--- src/rtl/vb_loader.sv ---
// vb_loader - upload controller for the triangle vertex buffer.
//
// Packs a stream of WORD_W-bit words, WORDS_PER_TRI at a time, into one
// triangle record (first word most significant) and writes it into the vertex
// buffer at consecutive addresses. The scene size seen by the scan stage
// (wsize) only changes right after scan reports a frame boundary, so a scene
// commit never lands in the middle of a frame.
//
// Optional build macro: VB_LOADER_STATS_EN adds scene_count / drop_count.
//
// Ports:
//   clk           system clock, also the vertex buffer write clock
//   rst           synchronous, active-high reset
//   in_valid      stream word valid
//   in_ready      stream word accepted when in_valid & in_ready
//   in_data       stream word
//   in_last       final word of a scene
//   frame_done    one-cycle frame boundary pulse from scan
//   wen           buffer write enable
//   wdata         assembled triangle record
//   waddr         buffer write address
//   wsize         committed triangle count for scan
//   commit_pulse  one cycle, marks a scene commit (wsize update point)
//   overflow      sticky: a triangle was dropped because the scene was full
//   framing_err   sticky: in_last arrived mid-record
//   scene_count   (VB_LOADER_STATS_EN) commits seen, wrapping
//   drop_count    (VB_LOADER_STATS_EN) suppressed writes, saturating
module vb_loader #(
  parameter int WORD_W        = 27,
  parameter int WORDS_PER_TRI = 8,
  parameter int ADDR_W        = 12,
  parameter int MAX_TRIS      = 4095,
  parameter int RESET_SIZE    = 36
) (
  input  logic                            clk,
  input  logic                            rst,
  input  logic                            in_valid,
  output logic                            in_ready,
  input  logic [WORD_W-1:0]               in_data,
  input  logic                            in_last,
  input  logic                            frame_done,
  output logic                            wen,
  output logic [WORD_W*WORDS_PER_TRI-1:0] wdata,
  output logic [ADDR_W-1:0]               waddr,
  output logic [ADDR_W-1:0]               wsize,
  output logic                            commit_pulse,
  output logic                            overflow,
  output logic                            framing_err
`ifdef VB_LOADER_STATS_EN
  ,
  output logic [15:0]                     scene_count,
  output logic [15:0]                     drop_count
`endif
);

  localparam int REC_W = WORD_W * WORDS_PER_TRI;
  localparam int IDX_W = (WORDS_PER_TRI > 1) ? $clog2(WORDS_PER_TRI) : 1;
  localparam logic [IDX_W-1:0]  LAST_IDX     = IDX_W'(WORDS_PER_TRI - 1);
  localparam logic [ADDR_W-1:0] MAX_TRIS_C   = ADDR_W'(MAX_TRIS);
  localparam logic [ADDR_W-1:0] RESET_SIZE_C = ADDR_W'(RESET_SIZE);

  typedef enum logic [1:0] {
    COLLECT    = 2'd0,
    WRITE      = 2'd1,
    WAIT_FRAME = 2'd2,
    COMMIT     = 2'd3
  } state_t;

  state_t                   state_r;
  logic [IDX_W-1:0]         word_idx_r;
  logic [ADDR_W-1:0]        tri_count_r;
  logic                     commit_pend_r;
  // Only the words already received are kept; the newest word joins on the
  // final beat straight into wdata.
  logic [REC_W-WORD_W-1:0]  rec_r;

  logic                     accept_s;
  logic                     last_word_s;
  logic                     has_room_s;
  logic [REC_W-1:0]         rec_next_s;

  assign accept_s    = in_valid & in_ready & (state_r == COLLECT);
  assign last_word_s = (word_idx_r == LAST_IDX);
  assign has_room_s  = (tri_count_r < MAX_TRIS_C);
  // Shifting left puts the first word of the record in the top slot.
  assign rec_next_s  = {rec_r, in_data};

`ifdef VB_LOADER_STATS_EN
  // Scene and drop statistics, both cleared only by reset.
  always_ff @(posedge clk) begin
    if (rst) begin
      scene_count <= 16'd0;
      drop_count  <= 16'd0;
    end else begin
      if ((state_r == WAIT_FRAME) && frame_done) begin
        scene_count <= scene_count + 16'd1;
      end else begin
        scene_count <= scene_count;
      end
      if ((state_r == COLLECT) && accept_s && last_word_s && !has_room_s &&
          (drop_count != 16'hFFFF)) begin
        drop_count <= drop_count + 16'd1;
      end else begin
        drop_count <= drop_count;
      end
    end
  end
`endif

  // Loader FSM; all outputs are registered and reflect the state being entered.
  always_ff @(posedge clk) begin
    if (rst) begin
      state_r       <= COLLECT;
      word_idx_r    <= {IDX_W{1'b0}};
      tri_count_r   <= {ADDR_W{1'b0}};
      commit_pend_r <= 1'b0;
      rec_r         <= {(REC_W-WORD_W){1'b0}};
      in_ready      <= 1'b0;
      wen           <= 1'b0;
      wdata         <= {REC_W{1'b0}};
      waddr         <= {ADDR_W{1'b0}};
      wsize         <= RESET_SIZE_C;
      commit_pulse  <= 1'b0;
      overflow      <= 1'b0;
      framing_err   <= 1'b0;
    end else begin
      wen          <= 1'b0;
      commit_pulse <= 1'b0;
      case (state_r)
        COLLECT: begin
          in_ready <= 1'b1;
          if (accept_s) begin
            if (last_word_s) begin
              // Record complete: the write is issued in the WRITE cycle.
              word_idx_r    <= {IDX_W{1'b0}};
              rec_r         <= {(REC_W-WORD_W){1'b0}};
              commit_pend_r <= in_last;
              in_ready      <= 1'b0;
              state_r       <= WRITE;
              if (has_room_s) begin
                wen         <= 1'b1;
                waddr       <= tri_count_r;
                wdata       <= rec_next_s;
                tri_count_r <= tri_count_r + {{(ADDR_W-1){1'b0}}, 1'b1};
              end else begin
                overflow <= 1'b1;
              end
            end else if (in_last) begin
              // Scene ended mid-record: drop the partial record, still commit.
              word_idx_r  <= {IDX_W{1'b0}};
              rec_r       <= {(REC_W-WORD_W){1'b0}};
              framing_err <= 1'b1;
              in_ready    <= 1'b0;
              state_r     <= WAIT_FRAME;
            end else begin
              word_idx_r <= word_idx_r + {{(IDX_W-1){1'b0}}, 1'b1};
              rec_r      <= rec_next_s[REC_W-WORD_W-1:0];
            end
          end else begin
            state_r <= COLLECT;
          end
        end
        WRITE: begin
          word_idx_r <= {IDX_W{1'b0}};
          if (commit_pend_r) begin
            in_ready <= 1'b0;
            state_r  <= WAIT_FRAME;
          end else begin
            in_ready <= 1'b1;
            state_r  <= COLLECT;
          end
        end
        WAIT_FRAME: begin
          in_ready <= 1'b0;
          if (frame_done) begin
            // An empty scene keeps the previous size so scan never sees zero.
            if (tri_count_r != {ADDR_W{1'b0}}) begin
              wsize <= tri_count_r;
            end else begin
              wsize <= wsize;
            end
            commit_pulse  <= 1'b1;
            tri_count_r   <= {ADDR_W{1'b0}};
            commit_pend_r <= 1'b0;
            state_r       <= COMMIT;
          end else begin
            state_r <= WAIT_FRAME;
          end
        end
        COMMIT: begin
          in_ready <= 1'b1;
          state_r  <= COLLECT;
        end
        default: begin
          word_idx_r <= {IDX_W{1'b0}};
          in_ready   <= 1'b0;
          state_r    <= COLLECT;
        end
      endcase
    end
  end

endmodule

--- config.mk ---
export PLATFORM = asap7
export DESIGN_NAME = vb_loader
export DESIGN_NICKNAME = d
export VERILOG_FILES = /design/src/rtl/vb_loader.sv
export SDC_FILE = /design/constraint.sdc
export NUM_CORES = 1
export LEC_CHECK = 0
export BUFFER_PORTS_ARGS = -buffer_cell BUFx4_ASAP7_75t_R
export CORE_MARGIN = 0.75
export CORE_UTILIZATION = 35
export CORNER = BC
export CTS_CLUSTER_SIZE = 40
export DETAILED_ROUTE_END_ITERATION = 7
export SYNTH_ARGS = -nofsm -noshare
export SYNTH_HDL_FRONTEND = slang
export SYNTH_SLANG_ARGS = --single-unit
--- constraint.sdc ---
# times in ps, capacitances in fF
create_clock -name clk -period 215 [get_ports clk]
set_input_delay 21.5 -clock clk [delete_from_list [all_inputs] [get_ports clk]]
set_output_delay 21.5 -clock clk [all_outputs]
set_load 5 [all_outputs]
[After elaboration in Yosys (flattened, before gate mapping)]
Cells that the tools add are included.
Word-level totals
  flip-flop bits (word level): 452
  latch bits: 0
  RAM bits: 0
  memory bits (read-only): 0
  bits of input ports: 32
  output and inout port bits: 245
  word-level logic and storage cells: 74
  memories kept: 0
Operators by class
  $add $sub $neg: 2
  multipliers: 0
  divide/modulo/power cells: 0
  order comparisons: 1
  eq/ne operators: 9
  shift operators: 0
  mux-type cells: 28
  bitwise gates (word level): 7
  reductions and logical operators: 14
Operators by type and width (number)
  $mux 189: 2
  $mux 12: 4
  $pmux 12 s2: 1
  $reduce_and 4->1: 4
  $add 12x1->12 const B: 1
  $lt 12x12->1 const B: 1
  $reduce_bool 12->1: 1
  $mux 1: 10
  $mux 3: 3
  $mux 2: 4
  $ne 2x2->1 const B: 4
  $pmux 2 s4: 1
  $pmux 3 s2: 1
  $not 1->1: 5
  $reduce_and 5->1: 1
  $eq 2x2->1 const B: 2
  $ne 4x4->1 const B: 1
  $pmux 1 s4: 1
  $reduce_and 2->1: 2
  $reduce_bool 2->1: 2
  $reduce_or 4->1: 1
  $add 3x1->3 const B: 1
  $eq 3x3->1 const B: 1
  $reduce_and 3->1: 1
  other kinds (5): 6

[Depth between registers and ports, before layout]
Gate-level depths: netlist of the first run.
  depth in word-level cells: 5
  depth in mapped cells: 9
  mapped depth without buffers: 5

[Least setup slack after synthesis of the first run]
No wires, ideal clock.
  path kind: register -> register
  start: register word_idx_r[0]
  end: register wdata[100]
  library setup time: 15.2 ps
  data arrival time: 207.7 ps
  required time: 199.8 ps
  setup slack: -7.9 ps
  stages on the path, launching flop included: 9
  buffers on the path: 4
  clock period less this slack: 222.9 ps
  path through: DFFHQNx1 -> BUFx3 -> OR3x1 -> OR4x1 -> BUFx3 -> NOR2x2 -> BUFx2 -> BUFx2 -> OA211x2
On the way
  word-level cells in the longest chain between the ends: 2
RTL lines
  start, declared: RTL line 70  | logic [IDX_W-1:0] word_idx_r;
  start signal, assigned: RTL line 114  | word_idx_r <= {IDX_W{1'b0}};
  start signal, assigned: RTL line 135  | word_idx_r <= {IDX_W{1'b0}};
  start signal, assigned: RTL line 150  | word_idx_r <= {IDX_W{1'b0}};
  $eq 3x3->1: RTL line 83  | assign last_word_s = (word_idx_r == LAST_IDX);
  $reduce_and 4->1 (no line)
  end signal, assigned: RTL line 120  | wdata <= {REC_W{1'b0}};
  end signal, assigned: RTL line 143  | wdata <= rec_next_s;
  end, declared: RTL line 43  | output logic [WORD_W*WORDS_PER_TRI-1:0] wdata,
No other way between the ends.
A chain may end at the register's enable or synchronous reset.

[Worst setup path after layout of the first run]
  start: register state_r[1]
  end: register rec_r[52]
On the way
  word-level cells in the longest chain between the ends: 3
RTL lines
  start, declared: RTL line 69  | state_t state_r;
  start signal, assigned: RTL line 113  | state_r <= COLLECT;
  start signal, assigned: RTL line 139  | state_r <= WRITE;
  start signal, assigned: RTL line 154  | state_r <= WAIT_FRAME;
  $logic_not 2->1 *: RTL line 82, 129
  $and 1x1->1: RTL line 82  | assign accept_s = in_valid & in_ready & (state_r == COLLECT);
  $reduce_and 2->1 (no line) *
  end signal, assigned: RTL line 136  | rec_r <= {(REC_W-WORD_W){1'b0}};
  end signal, assigned: RTL line 151  | rec_r <= {(REC_W-WORD_W){1'b0}};
  end signal, assigned: RTL line 157  | rec_r <= rec_next_s[REC_W-WORD_W-1:0];
  end, declared: RTL line 75  | logic [REC_W-WORD_W-1:0] rec_r;
Mark *: on every way between the ends. The rest lies on a longest branch, timed or not.

==> reports/results.ini, run 1 <==
[run_status]
status=complete, but fails checks
violations=negative setup slack

[finish]
syn2layout_area_growth_pct=22.5
fillers=3447
nNetsFinal=2240
insertedDiodeCount=0
final_area_um2=318
drive_above_1_share_pct=44.6
finalNonFillerCells=2476
layout_commonest_cell=DFFHQNx1
final_cell_mix=452 x DFFHQNx1, 286 x INVx1, 277 x BUFx4, 237 x OA211x2, 206 x NAND2x1

[sta]
tns_ps=-76.5
rsz0062_at_grt=true
slew_viol_final=0
skew_ps=8.55
hold_slack_ps=4.49
worst_slew_pin_slew_ps=97.0
setup_viol=39
finalHoldViolCount=0
timing.final.ws_setup_ps=-4.66
max_slew_margin_pct=69.7
period_needed_ps=220
timing.fmax_mhz=4550
post-route-period-util_pct=102

[floorplanning]
ioPinCount=277
chipWidth_um=28.7
die_h_um=28.7
start_util_pct=35.4
fp.coreArea_um2=733
die_area_um2=825
num_rows=100

[drt]
routed_wirelength_um=5980
wl_m3_um=2820
drtIter0Drc=466
vias=17385
m2Wirelength_um=2610
ant_nets=0
drtPass1Iterations=4
wl_per_cell_um=2.42
routed_via_density=7.02
route.m4.wl_um=414
drcViolationCount=0

[clock_tree]
cts_root_buf=BUFx8
cts_inserted_buffers=25
clock_sinks=452
cts_max_level=1
clk_pin_slew_ps=15
clockBufferDepth=3
clock_latency_ps=73
cts_tree=done

[setup_path]
crit_type=reg2reg
path_max_fanout=15
r2r-start=state_r[1]$_SDFFE_PP0P_
cp.required_ps=277
cp-startpoint=state_r[1]$_SDFFE_PP0P_
endpoint_kind=flop
crit_arrival_ps=281
startpoint_type=flop

[logic_synthesis]
synthSimpleGateAreaFrac_pct=16.5
syn_nets=1876
synth_area_per_cell_um2=0.141
synth_area_leaders=DFFHQNx1 51%, OAI22x1 11%, OA211x2 11%, NAND2x1 7.0%, AND2x2 6.5%
ys_warn_count=1
yosysTopAreaCell=DFFHQNx1
synth_comb_area_leader=compound AO/OA/AOI/OAI gates
async_flop_share_pct=0
synth_cell_types=29
synth_compound_area_share_pct=23.0
synth_flop_cell=DFFHQNx1
ys_ff_latch=452
syn_area_um2=259
synth_xor_area_share_pct=0
yosysSeqAreaShare_pct=50.8
syn_inst=1844
synthAdderAreaFrac_pct=0
synth.top_cell.area_share_pct=50.8

[global_route]
grt_max_degree=68
grt_usage_pct=8.30
grt-ovfl-total=0
grt_pass1_wl_um=8880
grt_pass1_vias=15802

[placed_design]
dpl.hpwl_um=4330
dpl_cell_area_um2=295
routabilityCongestion=0.554
pre_cts_ws_ps=-2.71
io_buffers=276
dp_cells=2324

[flow_run]
drv_cap=0

[worst_hold_path]
hold_class=in2reg
min_from=in_data[18]

[power]
p_per_area_nw_per_um2=19100
vdd_ir_drop_max_mv=11.1
p_leak_nw=231

-- sequential cells by signal, summed over array words and instances, names as in the netlist --
| signal | count |
|---|---|
| wsize | 12 |
| overflow | 1 |
| wdata | 216 |
| framing_err | 1 |
| word_idx_r | 3 |
| commit_pend_r | 1 |
| in_ready | 1 |
| rec_r | 189 |
| waddr | 12 |
| wen | 1 |
| state_r | 2 |
| commit_pulse | 1 |
| tri_count_r | 12 |
-- cell usage after synthesis (all sizes together) (5+ instances only) --
library cell  count
AND3              9
BUF             157
OR2               6
NAND2           207
NOR2              6
AO21              9
OAI22           190
OA21             10
AND2            194
OR3              48
OAI21             5
OA211           237
DFFHQN          452
INV             287
-- where the power goes --
| group | total [W] | switching (W) | internal [W] |
|---|---|---|---|
| Clock | 0.00256 | 0.00117 | 0.00138 |
| Sequential | 0.00319 | 0.0000140 | 0.00318 |
| Combinational | 0.000316 | 0.000195 | 0.000121 |
| Total | 0.00607 | 0.00138 | 0.00468 |
-- logic make-up (layout without fill, tap and decap cells) --
group,after synthesis,after routing
simple gates,483,484
compound gates,465,465
flops,452,452
buf+inv,444,824
-- layer usage --
metal / vias up / track usage, % / part of all wire [%]
M5: 0 / 1.36 / 2.3
M4: 172 / 1.95 / 6.9
M7: - / 0 / 0
M3: 842 / 16.4 / 47
M2: 9550 / 20.7 / 44
M1: 6821 / - / -
M6: 0 / 0 / 0
-- per-stage QoR --
step	total power, W	utilization (%)
6_report	0.00607	43.3
5_1_grt	0.00619	43.3
4_1_cts	0.00609	42.7
3_5_place_dp	0.00358	40.3
3_3_place_gp	0.00357	40.3
2_1_floorplan	0.00351	-
-- final timing paths --
check | slack (ps) | to | cells past startpoint
setup / recovery | -5 | rec_r[52]$_SDFFE_PP0P_ | 7
hold / removal | 4 | rec_r[18]$_SDFFE_PP0P_ | 6
setup reg to reg | -5 | rec_r[52]$_SDFFE_PP0P_ | 7
hold reg to reg | 43 | waddr[0]$_SDFFE_PP0P_ | 1
-- area by class of cell --
class	count	area (um^2)	share of cell area, %
sequential	452	132	41.5
multi-input combinational	949	103	32.4
timing repair buffer	493	51.9	16.3
inverter	287	12.6	3.96
clock buffer	38	10.4	3.26
tap	251	7.32	2.30
clock inverter	6	0.933	0.294
-- what timing repair did --
action | 4_1_cts | 5_1_grt
gates cloned | 0 | 13
hold buffers | 85 | 0
setup buffers | 0 | 10
gates resized for setup | 1 | 44
endpoints found under the hold margin | 75 | 0
pin swaps | 1 | 6
endpoints found under the setup margin | 18 | 152
-- worst max-delay path, stage by stage (launching register included) --
cell	delay (ps)
DFFHQNx1	45
NAND2x1	10
OR3x1	24
OR3x4	40
BUFx12f	17
BUFx6f	25
OAI22x1	14
AND2x2	17
No activity file was read; power rests on OpenSTA's default activity.
==> inputs of run 2 (changes only) <==
- CAP_MARGIN: default -> 40
- RECOVER_POWER: default -> 50
==> run 2 against run 1 <==
  * The flow still finishes with violations (negative setup slack)
  * Non-clock buffer count stayed put
  * Flip-flop and latch count did not move
  * Count of clock-buffer cells in the layout unchanged
  * Hold slack hardly changed
  * Maximum frequency hardly changed
  * Clock power about the same
  * Sequential share of layout area hardly changed
  * Via count about the same
  * Critical path depth is the same
  * Sequential power about the same
  * Cell area is essentially flat
  * First-iteration DRC count is the same
  * Largest cell class unchanged
==> reports/results.ini, run 2 (synthesized netlist as in run 1, its figures left out) <==
[placed_design]
dpl_cell_area_um2=295  ; unchanged
dp_cells=2324  ; unchanged
io_buffers=276  ; unchanged
routabilityCongestion=0.554  ; unchanged
dpl.hpwl_um=4330  ; unchanged

[floorplanning]
fp.coreArea_um2=733  ; unchanged
chipWidth_um=28.7  ; unchanged
num_rows=100  ; unchanged
die_area_um2=825  ; unchanged
die_h_um=28.7  ; unchanged
ioPinCount=277  ; unchanged
start_util_pct=35.4  ; unchanged

[power]
p_per_area_nw_per_um2=19100  ; about the same
power.share.sequential_pct=52.6  ; about the same
power_switching_w=0.00138  ; about the same
power.share.clock_pct=42.2  ; about the same
comb_power_share_pct=5.2  ; about the same
p_sw_share_pct=22.8  ; about the same
p_int_w=0.00468  ; about the same
p_leak_nw=230  ; about the same
power.total_w=0.00607  ; about the same
vdd_ir_drop_max_mv=11.1  ; about the same

[finish]
final_cell_mix=452 x DFFHQNx1, 286 x INVx1, 277 x BUFx4, 237 x OA211x2, 206 x NAND2x1
fin_util_pct=43.3  ; about the same
drive_above_1_share_pct=44.6  ; unchanged
syn2layout_area_growth_pct=22.5  ; about the same
nNetsFinal=2240  ; unchanged
finalNonFillerCells=2476  ; unchanged
largest_registers=wdata: 216 flops, rec_r: 189 flops
largest_reg_flops=216  ; unchanged
final_area_um2=318  ; about the same
max_flop_register=wdata
layout_commonest_cell=DFFHQNx1
insertedDiodeCount=0  ; unchanged

[global_route]
grt_pass1_vias=15802  ; unchanged
grt_pass1_wl_um=8880  ; unchanged
grt_max_degree=68  ; unchanged
grt-ovfl-total=0  ; unchanged
grt_usage_pct=8.30  ; unchanged

[setup_path]
endpoint_kind=flop
startpoint_type=flop
timing.rr.end=rec_r[52]$_SDFFE_PP0P_
r2r_setup_slack_ps=-5  ; about the same
cp.required_ps=277  ; about the same
crit_type=reg2reg
reg2reg_depth=7  ; unchanged
path_max_fanout=15  ; unchanged
r2r-start=state_r[1]$_SDFFE_PP0P_
crit_arrival_ps=281  ; about the same

[sta]
slew_viol_final=0  ; unchanged
skew_ps=8.52  ; -0.0243 ps
finalHoldViolCount=0  ; unchanged
timing.fmax_mhz=4550  ; about the same
max_slew_margin_pct=69.7  ; unchanged
rsz0062_at_grt=true
post-route-period-util_pct=102  ; about the same
timing.final.ws_setup_ps=-4.69  ; -0.0372 ps
period_needed_ps=220  ; +0.0372 ps
setup_viol=40  ; +2.6%
worst_slew_pin_slew_ps=97.0  ; unchanged

[drt]
drtPass1Iterations=4  ; unchanged
drcViolationCount=0  ; unchanged
route.m4.wl_um=412  ; -0.48%
ant_nets=0  ; unchanged
vias=17374  ; -0.063%
dr.max_layer_used=M5
drtIter0Drc=466  ; unchanged
routed_wirelength_um=5980  ; unchanged
wl_m3_um=2820  ; unchanged
m2Wirelength_um=2610  ; about the same
wl_per_cell_um=2.42  ; unchanged
routed_via_density=7.02  ; about the same

[clock_tree]
cts_inserted_buffers=25  ; unchanged
cts_root_buf=BUFx8
cts_tree=done
clk_pin_slew_ps=15  ; about the same
clock_latency_ps=73  ; about the same
cts_max_level=1  ; unchanged
clockBufferDepth=3  ; unchanged
clock_sinks=452  ; unchanged

[worst_hold_path]
min_from=in_data[18]
hold_depth=6  ; unchanged
hold_end=rec_r[18]$_SDFFE_PP0P_
hold_class=in2reg

[run_status]
status=complete, but fails checks
violations=negative setup slack

[flow_run]
drv_cap=0  ; unchanged

[run 2: final cells by class]
cell class | instances | area [um^2]
clock buffers | 38 | 10.4
clock inverters | 6 | 0.933
fillers | 3447 | 416
inverters | 287 | 12.6
multi-input cells | 949 | 103
flip-flops and latches | 452 | 132
well taps | 251 | 7.32
repair buffers | 493 | 51.9
[run 2: power groups by stage]
stage / registers [W] / logic, W / clock network, W
after floorplan: 0.00330 / 0.000208 / 0
after global placement: 0.00330 / 0.000271 / 0
after detailed placement: 0.00330 / 0.000272 / 0
after CTS: 0.00320 / 0.000306 / 0.00258
after global routing: 0.00319 / 0.000329 / 0.00267
final: 0.00319 / 0.000315 / 0.00256
[run 2: worst max path at each step]
stage | from | to | slack, ps
2_1_floorplan | word_idx_r[0]$_SDFFE_PP0P_ | waddr[7]$_SDFFE_PP0P_ | -4
3_3_place_gp | tri_count_r[7]$_SDFFE_PP0P_ | wdata[117]$_SDFFE_PP0P_ | -0.9
3_5_place_dp | tri_count_r[7]$_SDFFE_PP0P_ | wdata[84]$_SDFFE_PP0P_ | -3
4_1_cts | tri_count_r[3]$_SDFFE_PP0P_ | wdata[84]$_SDFFE_PP0P_ | -1
5_1_grt | word_idx_r[0]$_SDFFE_PP0P_ | wdata[96]$_SDFFE_PP0P_ | -9
6_report | state_r[1]$_SDFFE_PP0P_ | rec_r[52]$_SDFFE_PP0P_ | -5
[run 2: routing by layer]
layer,vias to the layer above,GRT usage (%)
M7,-,0
M6,0,0
M5,0,1.36
M4,172,1.95
M3,833,16.4
M2,9548,20.7
M1,6821,-
[run 2: critical path: stages, from the launching register on]
cell and delay, ps:
DFFHQNx1 45, NAND2x1 10, OR3x1 24, OR3x4 40
BUFx12f 17, BUFx6f 25, OAI22x1 14, AND2x2 17
[run 2: what timing repair did]
item | in CTS | in global routing
gates resized for setup | 1 | 44
hold buffers | 85 | 0
endpoints found under the setup margin | 18 | 152
pin swaps | 1 | 6
setup buffers | 0 | 10
gates cloned | 0 | 13
hold endpoints to repair | 75 | 0
[run 2: per-stage QoR]
stage | hold slack, ps | setup WS [ps] | setup TNS (ps)
after detailed placement | 43.2 | -2.71 | -27.4
after floorplan | 32.5 | -4.07 | -802
final | 4.51 | -4.69 | -77.9
after global placement | 43.3 | -0.950 | -5.85
after CTS | 0.118 | -1.28 | -8.85
after global routing | 1.93 | -8.56 | -939
